===== src/rtl/tartaruga_pkg.sv =====
// Shared types for the tartaruga pipeline: execute-to-memory and memory-to-writeback
// beats, memory operation encodings and the load/store unit state.
package tartaruga_pkg;

    typedef logic [31:0] bus32_t;

    typedef enum logic [1:0] {
        MEM_NONE  = 2'd0,
        MEM_LOAD  = 2'd1,
        MEM_STORE = 2'd2
    } mem_op_t;

    typedef enum logic [1:0] {
        BYTE = 2'd0,
        HALF = 2'd1,
        WORD = 2'd2
    } mem_size_t;

    typedef struct packed {
        logic [6:0] opcode;
        logic [4:0] rd;
        mem_op_t    mem_op;
        mem_size_t  mem_size;
        logic       mem_unsigned;
    } instr_t;

    typedef struct packed {
        logic   valid;
        instr_t instr;
        bus32_t result;
        bus32_t data_rs2;
        logic   branch_taken;
    } exe_to_mem_t;

    typedef struct packed {
        logic   valid;
        instr_t instr;
        bus32_t result;
        logic   branch_taken;
        logic   misaligned;
    } mem_to_wb_t;

    localparam instr_t NOP_INSTR = '{
        opcode: 7'd0, rd: 5'd0, mem_op: MEM_NONE, mem_size: BYTE, mem_unsigned: 1'b0
    };

    localparam mem_to_wb_t NOP_MEM_TO_WB = '{
        valid: 1'b0, instr: NOP_INSTR, result: 32'd0, branch_taken: 1'b0, misaligned: 1'b0
    };

    typedef enum logic [1:0] {
        IDLE = 2'd0,
        REQ  = 2'd1,
        WAIT = 2'd2
    } lsu_state_t;

endpackage


===== src/rtl/lsu_align.sv =====
// Combinational lane logic: byte enables, replicated store data, load lane
// extraction with sign/zero extension, and alignment check.
module lsu_align
    import tartaruga_pkg::*;
(
    input  mem_size_t  size,
    input  logic [1:0] addr_lo,
    input  logic       is_unsigned,
    input  bus32_t     rs2,
    input  bus32_t     rdata,
    output logic [3:0] be,
    output bus32_t     wdata,
    output bus32_t     load_data,
    output logic       misaligned
);

    bus32_t shifted;

    always_comb begin
        // Bring the addressed lane down to bit 0 before extending.
        shifted    = rdata >> {addr_lo, 3'b000};
        be         = 4'b0000;
        wdata      = rs2;
        load_data  = rdata;
        misaligned = 1'b0;
        case (size)
            BYTE: begin
                be        = 4'b0001 << addr_lo;
                wdata     = {4{rs2[7:0]}};
                load_data = {{24{~is_unsigned & shifted[7]}}, shifted[7:0]};
            end
            HALF: begin
                be         = 4'b0011 << addr_lo;
                wdata      = {2{rs2[15:0]}};
                load_data  = {{16{~is_unsigned & shifted[15]}}, shifted[15:0]};
                misaligned = addr_lo[0];
            end
            WORD: begin
                be         = 4'b1111;
                wdata      = rs2;
                load_data  = rdata;
                misaligned = |addr_lo;
            end
            default: ;
        endcase
    end

endmodule


===== src/rtl/lsu.sv =====
// Load/store unit: accepts execute beats, runs the dmem req/gnt/rvalid handshake
// and presents a registered writeback beat; stalls upstream while an access is open.
module lsu
    import tartaruga_pkg::*;
(
    input  logic        clk_i,
    input  logic        rstn_i,
    input  exe_to_mem_t exe_to_mem_i,
    output mem_to_wb_t  mem_to_wb_o,
    output logic        stall_o,
    output logic        dmem_req_o,
    output logic        dmem_we_o,
    output bus32_t      dmem_addr_o,
    output logic [3:0]  dmem_be_o,
    output bus32_t      dmem_wdata_o,
    input  logic        dmem_gnt_i,
    input  logic        dmem_rvalid_i,
    input  bus32_t      dmem_rdata_i
);

    lsu_state_t state, state_next;
    mem_to_wb_t wb_q, wb_next;
    instr_t     hold_instr;
    bus32_t     hold_addr;
    bus32_t     hold_rs2;
    logic       hold_bt;
    logic       capture;

    mem_size_t  sel_size;
    logic [1:0] sel_addr_lo;
    logic       sel_unsigned;
    bus32_t     sel_rs2;
    bus32_t     load_data;
    logic       misaligned;

    // In IDLE the aligner checks the incoming beat; otherwise it serves the held access.
    always_comb begin
        if (state == IDLE) begin
            sel_size     = exe_to_mem_i.instr.mem_size;
            sel_addr_lo  = exe_to_mem_i.result[1:0];
            sel_unsigned = exe_to_mem_i.instr.mem_unsigned;
            sel_rs2      = exe_to_mem_i.data_rs2;
        end else begin
            sel_size     = hold_instr.mem_size;
            sel_addr_lo  = hold_addr[1:0];
            sel_unsigned = hold_instr.mem_unsigned;
            sel_rs2      = hold_rs2;
        end
    end

    lsu_align u_align (
        .size        (sel_size),
        .addr_lo     (sel_addr_lo),
        .is_unsigned (sel_unsigned),
        .rs2         (sel_rs2),
        .rdata       (dmem_rdata_i),
        .be          (dmem_be_o),
        .wdata       (dmem_wdata_o),
        .load_data   (load_data),
        .misaligned  (misaligned)
    );

    always_comb begin
        state_next = state;
        wb_next    = NOP_MEM_TO_WB;
        capture    = 1'b0;
        dmem_req_o = 1'b0;
        case (state)
            IDLE: begin
                if (exe_to_mem_i.valid) begin
                    if (exe_to_mem_i.instr.mem_op == MEM_NONE || misaligned) begin
                        wb_next = '{valid: 1'b1, instr: exe_to_mem_i.instr,
                                    result: exe_to_mem_i.result,
                                    branch_taken: exe_to_mem_i.branch_taken,
                                    misaligned: (exe_to_mem_i.instr.mem_op != MEM_NONE)};
                    end else begin
                        capture    = 1'b1;
                        state_next = REQ;
                    end
                end
            end
            REQ: begin
                dmem_req_o = 1'b1;
                if (dmem_gnt_i) begin
                    if (hold_instr.mem_op == MEM_STORE) begin
                        state_next = IDLE;
                        wb_next    = '{valid: 1'b1, instr: hold_instr, result: hold_addr,
                                       branch_taken: hold_bt, misaligned: 1'b0};
                    end else begin
                        state_next = WAIT;
                    end
                end
            end
            WAIT: begin
                if (dmem_rvalid_i) begin
                    state_next = IDLE;
                    wb_next    = '{valid: 1'b1, instr: hold_instr, result: load_data,
                                   branch_taken: hold_bt, misaligned: 1'b0};
                end
            end
            default: state_next = IDLE;
        endcase
    end

    always_ff @(posedge clk_i or negedge rstn_i) begin
        if (!rstn_i) begin
            state      <= IDLE;
            wb_q       <= NOP_MEM_TO_WB;
            hold_instr <= NOP_INSTR;
            hold_addr  <= '0;
            hold_rs2   <= '0;
            hold_bt    <= 1'b0;
        end else begin
            state <= state_next;
            wb_q  <= wb_next;
            if (capture) begin
                hold_instr <= exe_to_mem_i.instr;
                hold_addr  <= exe_to_mem_i.result;
                hold_rs2   <= exe_to_mem_i.data_rs2;
                hold_bt    <= exe_to_mem_i.branch_taken;
            end
        end
    end

    assign mem_to_wb_o = wb_q;
    assign stall_o     = (state != IDLE);
    assign dmem_we_o   = (hold_instr.mem_op == MEM_STORE);
    assign dmem_addr_o = {hold_addr[31:2], 2'b00};

endmodule


===== config.mk =====
export PLATFORM = asap7
export DESIGN_NAME = lsu
export DESIGN_NICKNAME = d
export VERILOG_FILES = /design/src/rtl/tartaruga_pkg.sv /design/src/rtl/lsu_align.sv /design/src/rtl/lsu.sv
export SDC_FILE = /design/constraint.sdc
export NUM_CORES = 1
export LEC_CHECK = 0
export BUFFER_PORTS_ARGS = -buffer_cell BUFx2_ASAP7_75t_R
export CAP_MARGIN = 5
export CORE_MARGIN = 0.75
export CORE_UTILIZATION = 54
export CORNER = BC
export DETAILED_ROUTE_END_ITERATION = 6
export PLACE_DENSITY_LB_ADDON = 0.2
export SLEW_MARGIN = 20
export SYNTH_ARGS = -nofsm -noshare
export SYNTH_HDL_FRONTEND = slang
export SYNTH_SLANG_ARGS = --single-unit

===== constraint.sdc =====
# times in ps, capacitances in fF
create_clock -name clk_i -period 300 [get_ports clk_i]
set_clock_uncertainty 10 [all_clocks]
set_input_delay 60 -clock clk_i [delete_from_list [all_inputs] [get_ports clk_i]]
set_output_delay 60 -clock clk_i [all_outputs]
set_load 0.5 [all_outputs]

After elaboration in Yosys (flattened, before gate mapping)
Cells that the tools add are included.
{"block": "word_totals", "ff_bits": 136, "output_inout_bits": 123, "input_bits": 119}
{"block": "op_classes", "bitwise_logic": 3, "eq_ne": 9, "reduce_logical": 8, "shifts": 3, "muxes": 24}
{"op": "two-way mux 52 bit", "n": 5}
{"op": "one-hot mux 52 bit (3 select lines)", "n": 1}
{"op": "one-hot mux 32 bit (2 select lines)", "n": 2}
{"op": "two-way mux 32 bit", "n": 1}
{"op": "right shift 32 x 5 -> 16 bit", "n": 1}
{"op": "two-way mux 2 bit", "n": 7}
{"op": "one-hot mux 4 bit (3 select lines)", "n": 1}
{"op": "!= test 2 bit (second input constant)", "n": 4}
{"op": "== test 2 bit (second input constant)", "n": 3}
{"op": "logical NOT 2 bit", "n": 3}
{"op": "one-hot mux 2 bit (3 select lines)", "n": 1}
{"op": "two-way mux 1 bit", "n": 5}
{"op": "== test 2 x 1 -> 1 bit (second input constant)", "n": 2}
{"op": "AND reduction 4 bit", "n": 1}
{"op": "nonzero test 2 bit", "n": 2}
{"op": "<< shifter 1 x 2 -> 4 bit (first input constant)", "n": 1}
{"op": "<< shifter 2 x 2 -> 4 bit (first input constant)", "n": 1}
{"op": "AND 1 bit", "n": 2}
{"op": "one-hot mux 1 bit (2 select lines)", "n": 1}
{"op": "OR reduction 2 bit", "n": 1}
{"op": "logical OR 1 bit", "n": 1}
{"op": "inverter 1 bit", "n": 1}

Logic depth before layout (Yosys ltp)
Gate-level depths: netlist of the first run.
{"block": "logic_depth", "depth_word": 8, "depth_mapped": 10, "mapped_depth_nobuf": 7}

By module
Synthesis of the first run repeated with hierarchy kept, for this count alone.
{"block": "hier_totals", "hier_cells": 908, "hier_area_um2": 119.935}
{"module": "lsu", "cells_per_inst": 699, "instances": 1, "seq_area_each_um2": 51.555, "area_per_inst_um2": 100.223}
{"module": "lsu_align", "cells_per_inst": 209, "instances": 1, "seq_area_each_um2": 0.000, "area_per_inst_um2": 19.712}

Least setup slack after synthesis of the first run
Ideal clock, no wire load.
{"block": "synth_timing", "kind": "register -> output", "start": "reg state[0]", "end": "out dmem_wdata_o[11]", "stages_incl_launch_ff": 9, "t_arrival_ps": 196.6, "n_path_buf": 2, "setup_slack_ps": 33.4, "path_cell_list": "DFFASRHQNx1 > AND2x4 > INVx2 > BUFx3 > AND3x1 > AO21x1 > BUFx2 > OR2x2 > OA21x2"}
{"block": "synth_via", "elab_chain_len": 4}
{"element": "start: declaration", "line": "lsu.sv:21", "source": "lsu_state_t state, state_next;"}
{"element": "start signal: assignment", "line": "lsu.sv:114", "source": "state <= state_next;"}
{"element": "logical NOT 2 bit *", "line": "lsu.sv:38", "source": "if (state == IDLE) begin"}
{"element": "two-way mux 2 bit", "line": "lsu.sv:38"}
{"element": "== test 2 x 1 -> 1 bit / logical NOT 2 bit (equally long branches)", "line": "lsu_align.sv:26", "source": "case (size)"}
{"element": "one-hot mux 32 bit (2 select lines) *", "line": "lsu_align.sv:26"}
{"element": "end: declaration", "line": "lsu.sv:15", "source": "output bus32_t dmem_wdata_o,"}
Mark *: on every way between the ends. The rest lies on a longest branch, timed or not.

Final worst setup path of the first run
{"block": "layout_timing", "start": "reg state[1]", "end": "out dmem_wdata_o[30]"}
The elaborated chain is that of the path after synthesis.

==> metrics.md, run 1 <==
| Metric | Value |
|---|---|
| Placed Instances | `between 1k and 1.5k` |
| Ports | `approximately 240` |
| Crit-path cells | `AND2x4 -> INVx6 -> BUFx6f -> AO21x1 -> NAND2x1 -> OA211x2 -> AO21x1 -> BUFx3` |
| Fraction of layout cells with a size suffix above 1 | `0.429` |
| Number of synthesized register bits | `136` |
| R2R Setup Slk | `approximately 10 ps` |
| Post-synthesis xor/xnor area fraction | `0` |
| Detail Placement HPWL | `between 2 and 2.5 mm` |
| Final Hold Fails | `0` |
| Leakage | `approximately 76 nW` |
| Cell mode on critical path | `AO21x1` |
| Critical path required time | `~230 ps` |
| F_max | `approximately 3200 MHz` |
| Compound-Gate Fraction of Synth Area | `0.247` |
| Pwr Density | `about 30000 nW/um^2` |
| Clock slew at reported path FFs | `12 ps` |
| Post-synth top cells | `DFFASRHQNx1, INVx1, AO21x1, BUFx2, AND2x2` |
| H-tree depth | `4` |
| Relative slew slack | `0.338` |
| Worst r2r path cells | `11` |
| Worst-margin pin slew | `between 200 and 250 ps` |
| Drt total wl | `2.90 mm` |
| RD Place Congestion | `roughly 0.59` |
| Clock buffer depth | `2` |
| Post-synthesis simple-gate area fraction | `0.175` |
| Fin cells | `roughly 1.3k` |
| Rows | `53` |
| Total CTS buffers | `17` |
| CORE AREA | `206 um^2` |
| Routed wire per std cell | `around 2.2 um` |
| Grt ovf | `0` |
| Layout net count | `roughly 1.3k` |
| Top-count cell post-synth | `DFFASRHQNx1` |
| Die X-Extent | `roughly 16 um` |
| Setup CP Type | `flop to output pin` |
| Critical Path AT | `247 ps` |
| Starting DRT DRC Count | `between 300 and 400` |
| Antenna fix cells | `0` |
| Crit-path slowest cell | `DFFASRHQNx1` |
| Port bufs | `between 200 and 250` |
| Critical path capture point type | `output pin` |
| Via count | `between 9k and 10k` |
| First-pass GRT wire length | `roughly 4.3 mm` |
| Die Y-Extent | `between 15 and 20 um` |
| Sequential area share after synthesis | `0.462` |
| Largest net degree at the start of global routing | `59` |
| Largest cells by area after synthesis | `DFFASRHQNx1, AO21x1, AO32x1` |
| Syn Inst Count | `roughly 840` |
| Post-Syn Area | `about 110 um^2` |
| Remaining DRCs | `0` |
| Clock Latency Late Sink | `62 ps` |
| RSZ-0062 raised after global routing | `yes` |
| Failing checks | `setup timing` |
| Yosys top cell by area | `DFFASRHQNx1` |
| Initial Util | `0.543` |
| Synthesis warning total | `1` |
| Finished Cell Area | `145 um^2` |
| Final critical-path setup slack | `-16.6 ps` |
| # fillers | `between 1k and 1.5k` |
| Pins over their slew limit | `0` |
| Synth Area per Inst | `roughly 0.13 um^2` |
| Area grow syn2layout | `29.6%` |
| Yosys top cell area share | `0.462` |
| Yosys cell types | `32` |
| Clk root buf | `BUFx4` |
| Final min period | `between 300 and 400 ps` |
| DR vias/cell | `between 7 and 8` |
| Number of routed nets with antenna violations | `0` |
| Gr usage total | `0.138` |
| Worst min-delay path class | `input pin to async pin` |
| # setup viols final | `28` |
| Critical Path Start Type | `flop` |
| Ys flop type | `DFFASRHQNx1` |
| Post-synth ARST share | `1.00` |
| CTS tree | `done` |
| Area of the die | `252 um^2` |
| Largest stage delay, worst path | `about 48 ps` |
| Critical Path Fanout Max | `8` |
| Worst R2R Start | `state[1]` |
| Placed cell areas | `between 100 and 150 um^2` |
| Adder-cell share of the synthesized area | `0` |
| Fin Setup TNS | `-363 ps` |
| Status | `complete, but fails checks` |
| Largest family of logic cells by synthesized area | `compound AO/OA/AOI/OAI gates` |
| Final period util | `1.06` |
| CTS sink cnt | `approximately 140` |
| Place WS | `24.7 ps` |
| TritonRoute pass-1 iters | `4` |
| Number of global-route vias before repair | `around 8.3k` |
| Peak supply drop | `approximately 9.1 mV` |
| Number of max-cap violations | `0` |
| RR Endpoint | `hold_addr[11]` |
## layout by cell type, fill, tap and decap left out, drive strengths merged, types with 2 or more instances in the layout
cell type,netlist,layout
TIEHI,1,136
OR2,14,15
OA22,2,2
AOI21,3,3
AND4,2,2
AO221,15,15
TIELO,1,2
AND2,70,70
BUF,93,333
DFFASRHQN,136,136
NOR2,51,51
AO211,2,2
OR3,28,28
AO21,134,134
OA21,33,33
AO32,58,58
AND3,32,32
INV,123,133
OA211,14,14
NAND2,21,21
## state kept, by name (all words and copies together) (netlist names)
name / count
hold_addr: 32
hold_bt: 1
hold_instr: 17
hold_rs2: 32
mem_to_wb_o: 52
state: 2
## worst max-delay path: cells and delay by family, from the launching register on
kind / cells / cell delay, ps
compound gates: 3 / 61
buf+inv: 3 / 38
flops: 1 / 48
simple gates: 2 / 33
## timing repair
action | CTS | global route
cloned | 4 | 0
hold endpoints to repair | 2 | 22
setup endpoints to repair | 28 | 28
resized for setup | 47 | 10
setup buffers | 15 | 9
hold buffers | 2 | 20
pin swaps | 9 | 4
## worst max path at each step
stage,startpoint,to
floorplan,state[0],dmem_wdata_o[11]
global placement,exe_to_mem_i[67],dmem_wdata_o[27]
detailed placement,state[0],dmem_wdata_o[27]
CTS,state[1],dmem_wdata_o[12]
global route,state[0],dmem_wdata_o[30]
finish,state[1],dmem_wdata_o[30]
## area by class of cell
type | count | area (um^2) | share of cell area
tap | 106 | 3.09 | 0.0214
clock buffer | 21 | 4.08 | 0.0282
inverter | 123 | 5.45 | 0.0377
clock inverter | 11 | 1.22 | 0.00847
sequential | 136 | 51.6 | 0.357
timing repair buffer | 312 | 25.0 | 0.173
tie | 138 | 6.04 | 0.0418
multi-input combinational | 484 | 48.1 | 0.333
## report_power, final
group	switching [W]	internal (W)
Combinational	0.00115	0.00135
Clock	0.000304	0.000402
Sequential	0.000142	0.00104
Total	0.00160	0.00279
## metrics by stage
| stage | hold WS (ps) | power [W] | util |
|---|---|---|---|
| floorplan | 33.1 | 0.00294 | - |
| finish | 2.32 | 0.00438 | 0.703 |
| detailed placement | 36.3 | 0.00342 | 0.648 |
| CTS | 0.203 | 0.00431 | 0.690 |
| global placement | 35.8 | 0.00341 | 0.648 |
| global route | 0.218 | 0.00452 | 0.703 |
## layer usage
metal  wire length, um  vias to the layer above  share of wire  global-route usage
M7                   0                        -              0                   0
M1                   -                     3413              -                   -
M6                   0                        0              0                   0
M3                1420                      861           0.49               0.280
M2                 936                     4968           0.32               0.316
M4                 409                      163           0.14              0.0404
M5                 134                        0          0.046              0.0417
## kinds of logic (layout without fill, tap and decap cells)
family,count (synthesis),in the layout
and+or+nand+nor,220,221
DFF,136,136
other,2,138
AOI/OAI and AO/OA,263,263
buffers and inverters,216,467
Power figures use the tool's default switching activity.
==> inputs of run 2 (changes only) <==
--- a/config.mk
+++ b/config.mk
@@ -11,6 +11,7 @@
 export CORE_UTILIZATION = 54
 export CORNER = BC
 export DETAILED_ROUTE_END_ITERATION = 6
+export HOLD_SLACK_MARGIN = 6.0
 export PLACE_DENSITY_LB_ADDON = 0.2
 export SLEW_MARGIN = 20
 export SYNTH_ARGS = -nofsm -noshare
==> run 2 against run 1 <==
Effect of this change: the run still ends with setup timing unresolved; combinational power about the same; critical path depth unchanged; via count rose by 1.8%; utilization up 1.1 points; sequential share of layout area decreased by 0.53 points; sequential cell count stayed put; highest routed layer unchanged.
==> metrics.md, run 2 (synthesis gave the netlist of run 1 again) <==
| Metric | Value |
|---|---|
| Finished Cell Area | `147 um^2 (+1.5%)` |
| DR vias/cell | `7.03 (-0.48%)` |
| Relative slew slack | `0.398 (+0.0603)` |
| Wire length on M2 | `930 um (-0.64%)` |
| Drt total wl | `2.91 mm (+0.55%)` |
| Largest net degree at the start of global routing | `59 (unchanged)` |
| Die X-Extent | `15.9 um (unchanged)` |
| Number of routed nets with antenna violations | `0 (unchanged)` |
| Critical Path Start Type | `flop` |
| Die Y-Extent | `15.9 um (unchanged)` |
| Initial Util | `0.543 (unchanged)` |
| Port bufs | `239 (unchanged)` |
| Starting DRT DRC Count | `291 (-9.6%)` |
| Placed cell areas | `133 um^2 (unchanged)` |
| Final critical-path setup slack | `-16.7 ps (-0.160 ps)` |
| Final min period | `317 ps (+0.160 ps)` |
| Worst r2r path cells | `11 (unchanged)` |
| Ports | `242 (unchanged)` |
| RD Place Congestion | `0.592 (unchanged)` |
| Commonest non-fill, non-tap cells in the layout | `BUFx2, DFFASRHQNx1, TIEHIx1` |
| Failing checks | `setup timing` |
| M3 wire length | `1.43 mm (+1.1%)` |
| Detail Placement HPWL | `2.10 mm (unchanged)` |
| Gr usage total | `0.140 (+0.00181)` |
| Total CTS buffers | `17 (unchanged)` |
| Routed wire per std cell | `2.14 um (-1.7%)` |
| CORE AREA | `206 um^2 (unchanged)` |
| CTS tree | `done` |
| H-tree depth | `4 (unchanged)` |
| Clk root buf | `BUFx4` |
| Grt ovf | `0 (unchanged)` |
| Most common cell after layout, fill and taps aside | `BUFx2` |
| Area of the die | `252 um^2 (unchanged)` |
| Layout net count | `1361 (+2.3%)` |
| Leakage | `77.4 nW (+1.7%)` |
| Hold_ws | `5.82 ps (+3.50 ps)` |
| # setup viols final | `28 (unchanged)` |
| Antenna fix cells | `0 (unchanged)` |
| First-pass GRT wire length | `4.35 mm (+1.6%)` |
| Critical Path Fanout Max | `8 (unchanged)` |
| Area grow syn2layout | `31.6%` |
| CTS sink cnt | `136 (unchanged)` |
| F_max | `3160 MHz (about the same)` |
| Critical path required time | `230 ps (about the same)` |
| Status | `complete, but fails checks` |
| Clock slew at reported path FFs | `12 ps (about the same)` |
| Final Hold Fails | `0 (unchanged)` |
| Peak supply drop | `9.16 mV (+0.90%)` |
| Clock buffer depth | `2 (unchanged)` |
| Worst min-delay path class | `input pin to async pin` |
| Setup CP Type | `flop to output pin` |
| Fin Setup TNS | `-363 ps (+0.0510 ps)` |
| Rows | `53 (unchanged)` |
| Number of global-route vias before repair | `8555 (+2.9%)` |
| Remaining DRCs | `0 (unchanged)` |
| Fraction of layout cells with a size suffix above 1 | `0.443 (+0.0136)` |
| Max FFs per register | `52 (unchanged)` |
| Critical path capture point type | `output pin` |
| Pwr Density | `29900 nW/um^2 (-1.3%)` |
| Worst-margin pin slew | `193 ps (-19.3 ps)` |
| TritonRoute pass-1 iters | `4 (unchanged)` |
| Final period util | `1.06 (about the same)` |
| Clock Latency Late Sink | `62 ps (about the same)` |
| M4 WL | `420 um (+2.7%)` |
| Pins over their slew limit | `0 (unchanged)` |
| Critical Path AT | `247 ps (about the same)` |
| Power Total | `0.00439 W (+0.19%)` |
| Via count | `9571 (+1.8%)` |
| Number of max-cap violations | `0 (unchanged)` |
| RSZ-0062 raised after global routing | `yes` |
| Final core occ | `0.714 (+0.0106)` |
==> run 2: cell types whose count changed in the layout (fill, tap and decap cells not counted), sizes merged <==
cell	delta
BUF	+30
==> run 2: area by class of cell <==
cell class | count | area, um^2
clock buffers | 21 | 4.08
fillers | 1113 | 58.8
flip-flops and latches | 136 | 51.6
multi-input cells | 484 | 48.1
well taps | 106 | 3.09
clock inverters | 11 | 1.22
repair buffers | 342 | 27.2
inverters | 123 | 5.45
tie cells | 138 | 6.04
==> run 2: worst paths after layout <==
check                                      start                to  slack (ps)
worst max-delay path                    state[1]  dmem_wdata_o[11]         -17
worst min-delay path                      rstn_i   mem_to_wb_o[44]           6
worst max register to register          state[1]     hold_addr[11]           7
worst min register to register     hold_instr[7]   mem_to_wb_o[41]          35
max in group asynchronous                 rstn_i   mem_to_wb_o[11]         153
min in group clk_i              exe_to_mem_i[66]   mem_to_wb_o[35]           9
==> run 2: report_power, final <==
part | leakage [nW] | total, W | internal, W | switching (W)
Combinational | 57.8 | 0.00251 | 0.00135 | 0.00115
Sequential | 15.0 | 0.00118 | 0.00104 | 0.000142
Clock | 4.63 | 0.000705 | 0.000402 | 0.000303
Total | 77.4 | 0.00439 | 0.00279 | 0.00160
==> run 2: what timing repair did <==
item | CTS | global route
setup buffers | 15 | 9
gates cloned | 4 | 0
pin swaps | 9 | 4
hold buffers | 50 | 2
endpoints found under the hold margin | 53 | 3
resized for setup | 47 | 10
setup endpoints to repair | 28 | 28
==> run 2: stage by stage <==
stage,cells,setup WS (ps)
detailed placement,1250,24.7
global placement,1250,26.2
finish,1361,-16.7
global route,1361,-24.9
floorplan,973,33.4
CTS,1350,-17.8
==> run 2: routing by layer <==
layer / share of wire / up-vias / GRT usage
M1: - / 3473 / -
M5: 0.045 / 0 / 0.0377
M7: 0 / - / 0
M2: 0.32 / 5044 / 0.319
M6: 0 / 0 / 0
M4: 0.14 / 166 / 0.0406
M3: 0.49 / 888 / 0.288
==> run 2: critical path, cell delays in order, from the launching register on <==
cell         delay, ps
DFFASRHQNx1         48
AND2x4              24
INVx6                9
AND3x4              19
AO21x2              24
BUFx6f              17
OR2x2               16
OA21x2              12
BUFx3               12
==> inputs of run 3 (changes only) <==
--- a/config.mk
+++ b/config.mk
@@ -12,8 +12,9 @@
 export CORNER = BC
 export DETAILED_ROUTE_END_ITERATION = 6
 export HOLD_SLACK_MARGIN = 6.0
-export PLACE_DENSITY_LB_ADDON = 0.2
+export PLACE_DENSITY_LB_ADDON = 0.12
 export SLEW_MARGIN = 20
 export SYNTH_ARGS = -nofsm -noshare
 export SYNTH_HDL_FRONTEND = slang
 export SYNTH_SLANG_ARGS = --single-unit
+export TNS_END_PERCENT = 10
==> run 3 against run 2 <==
Effect of this change: the flow still finishes with violations (setup timing); largest power group unchanged; combinational power rose by 2%; count of clock-buffer cells in the layout is 1 lower; utilization increased by 0.28 points; power increased by 0.95%; clock power about the same; largest cell class unchanged; global-route usage rose by 0.39 points.
==> metrics.md, run 3 (synthesis gave the netlist of run 1 again) <==
| Metric | Value |
|---|---|
| Status | `complete, but fails checks` |
| Failing checks | `setup timing` |
| Worst-margin pin slew | `128 ps (-64.2 ps)` |
| Total CTS buffers | `17 (unchanged)` |
| R2R Setup Slk | `-16 ps (-23 ps)` |
| Hold_ws | `7.42 ps (+1.60 ps)` |
| First-pass GRT wire length | `4.47 mm (+2.8%)` |
| Critical Path Start Type | `flop` |
| TritonRoute pass-1 iters | `4 (unchanged)` |
| Crit-path cells | `AND2x4 -> INVx6 -> AND3x4 -> AO21x2 -> BUFx6f -> OR2x2 -> OA21x2 -> BUFx3` |
| Number of global-route vias before repair | `8702 (+1.7%)` |
| Clock slew at reported path FFs | `13 ps (about the same)` |
| Crit-path slowest cell | `DFFASRHQNx1` |
| Worst r2r path cells | `9 (-2)` |
| Ports | `242 (unchanged)` |
| Gr usage total | `0.143 (+0.00388)` |
| Detail Placement HPWL | `2.08 mm (-0.71%)` |
| Pins over their slew limit | `0 (unchanged)` |
| CTS tree | `done` |
| Rows | `53 (unchanged)` |
| Area grow syn2layout | `32.1%` |
| Number of routed nets with antenna violations | `0 (unchanged)` |
| M4 Use GR | `0.0366 (-0.00398)` |
| CORE AREA | `206 um^2 (unchanged)` |
| Clk root buf | `BUFx4` |
| DR vias/cell | `7.11 (+1.1%)` |
| Die Y-Extent | `15.9 um (unchanged)` |
| CTS sink cnt | `136 (unchanged)` |
| Largest stage delay, worst path | `50 ps (+2 ps)` |
| Fraction of layout cells with a size suffix above 1 | `0.446 (+0.00319)` |
| # setup viols final | `51 (+82%)` |
| Fin Setup TNS | `-570 ps (-207 ps)` |
| RR Endpoint | `hold_instr[1]` |
| Antenna fix cells | `0 (unchanged)` |
| Routed wire per std cell | `2.20 um (+2.8%)` |
| Max FFs per register | `52 (unchanged)` |
| Most common cell after layout, fill and taps aside | `BUFx2` |
| Setup CP Type | `flop to output pin` |
| H-tree depth | `4 (unchanged)` |
| Final Hold Fails | `0 (unchanged)` |
| Starting DRT DRC Count | `257 (-12%)` |
| Critical path capture point type | `output pin` |
| Layout net count | `1362 (+0.073%)` |
| Worst R2R Start | `state[1]` |
| Largest net degree at the start of global routing | `80 (+36%)` |
| Final critical-path setup slack | `-19.8 ps (-3.04 ps)` |
| Fin cells | `1361 (unchanged)` |
| RD Place Congestion | `0.596 (+0.66%)` |
| Pwr Density | `30100 nW/um^2 (+0.56%)` |
| Leakage | `77.7 nW (+0.36%)` |
| Clock Latency Late Sink | `67 ps (+5 ps)` |
| Via count | `9677 (+1.1%)` |
| Critical Path Fanout Max | `7 (-1)` |
| Initial Util | `0.543 (unchanged)` |
| Remaining DRCs | `0 (unchanged)` |
| Final period util | `1.07 (+0.0101)` |
| Critical Path AT | `250 ps (+3 ps)` |
| Final min period | `320 ps (+3.04 ps)` |
| GR peak layer | `M2` |
| Drt total wl | `3.00 mm (+2.8%)` |
| Port bufs | `239 (unchanged)` |
| F_max | `3130 MHz (-0.95%)` |
| Global Route M2 Usage | `0.324 (+0.00528)` |
| Die X-Extent | `15.9 um (unchanged)` |
| Critical path required time | `230 ps (about the same)` |
| Number of max-cap violations | `0 (unchanged)` |
| Worst min-delay path class | `input pin to async pin` |
| Placed Instances | `1245 (-0.40%)` |
| Grt ovf | `0 (unchanged)` |
| RSZ-0062 raised after global routing | `yes` |
| Area of the die | `252 um^2 (unchanged)` |
| Commonest non-fill, non-tap cells in the layout | `BUFx2, DFFASRHQNx1, TIEHIx1` |
| Relative slew slack | `0.599 (+0.201)` |
| M3 GRT Util | `0.299 (+0.0107)` |
| Peak supply drop | `9.85 mV (+7.6%)` |
| Clock buffer depth | `2 (unchanged)` |
## run 3: worst max-delay path: cells and delay by family (launching register included)
family / cells / cell delay (ps)
compound gates: 2 / 34
buf+inv: 3 / 37
flops: 1 / 50
simple gates: 3 / 60
## run 3: worst max-delay path by stage
stage | startpoint | to | slack (ps) | cells after the start
after floorplan | state[0] | dmem_wdata_o[11] | 33 | 8
after global placement | exe_to_mem_i[67] | hold_instr[5] | 27 | 8
after detailed placement | exe_to_mem_i[67] | hold_instr[1] | 23 | 8
after CTS | state[1] | dmem_wdata_o[12] | -16 | 8
after global routing | state[1] | dmem_wdata_o[30] | -24 | 9
final | state[1] | dmem_wdata_o[12] | -20 | 8
## run 3: metrics by stage
step	utilization	instance area, um^2	power (W)	setup WS, ps
3_5_place_dp	0.647	133	0.00342	22.5
5_1_grt	0.717	147	0.00456	-23.7
6_report	0.717	147	0.00443	-19.8
3_3_place_gp	0.647	133	0.00341	26.6
2_1_floorplan	-	117	0.00294	33.4
4_1_cts	0.713	146	0.00437	-16.3
## run 3: metal layers
metal,wire length (um),vias up
M1,-,3474
M2,949,5106
M3,1490,907
M4,414,188
M5,142,2
M6,0,0
M7,0,-
## run 3: layout make-up
cell class / count / area [um^2]
fill: 1148 / 58.2
sequential: 136 / 51.6
multi-input combinational: 485 / 48.4
timing repair buffer: 342 / 27.3
tie: 138 / 6.04
inverter: 123 / 5.47
clock buffer: 20 / 4.01
tap: 106 / 3.09
clock inverter: 11 / 1.44
## run 3: what timing repair did
action / CTS / global route
setup buffers: 19 / 2
hold buffers: 54 / 3
gates cloned: 6 / 1
resized for setup: 44 / 9
pin swaps: 10 / 11
endpoints found under the setup margin: 28 / 60
endpoints found under the hold margin: 73 / 3
## run 3: power by group
| part | switching (W) | total (W) | internal, W |
|---|---|---|---|
| Sequential | 0.000143 | 0.00118 | 0.00103 |
| Combinational | 0.00118 | 0.00255 | 0.00137 |
| Clock | 0.000307 | 0.000707 | 0.000400 |
| Total | 0.00163 | 0.00443 | 0.00281 |
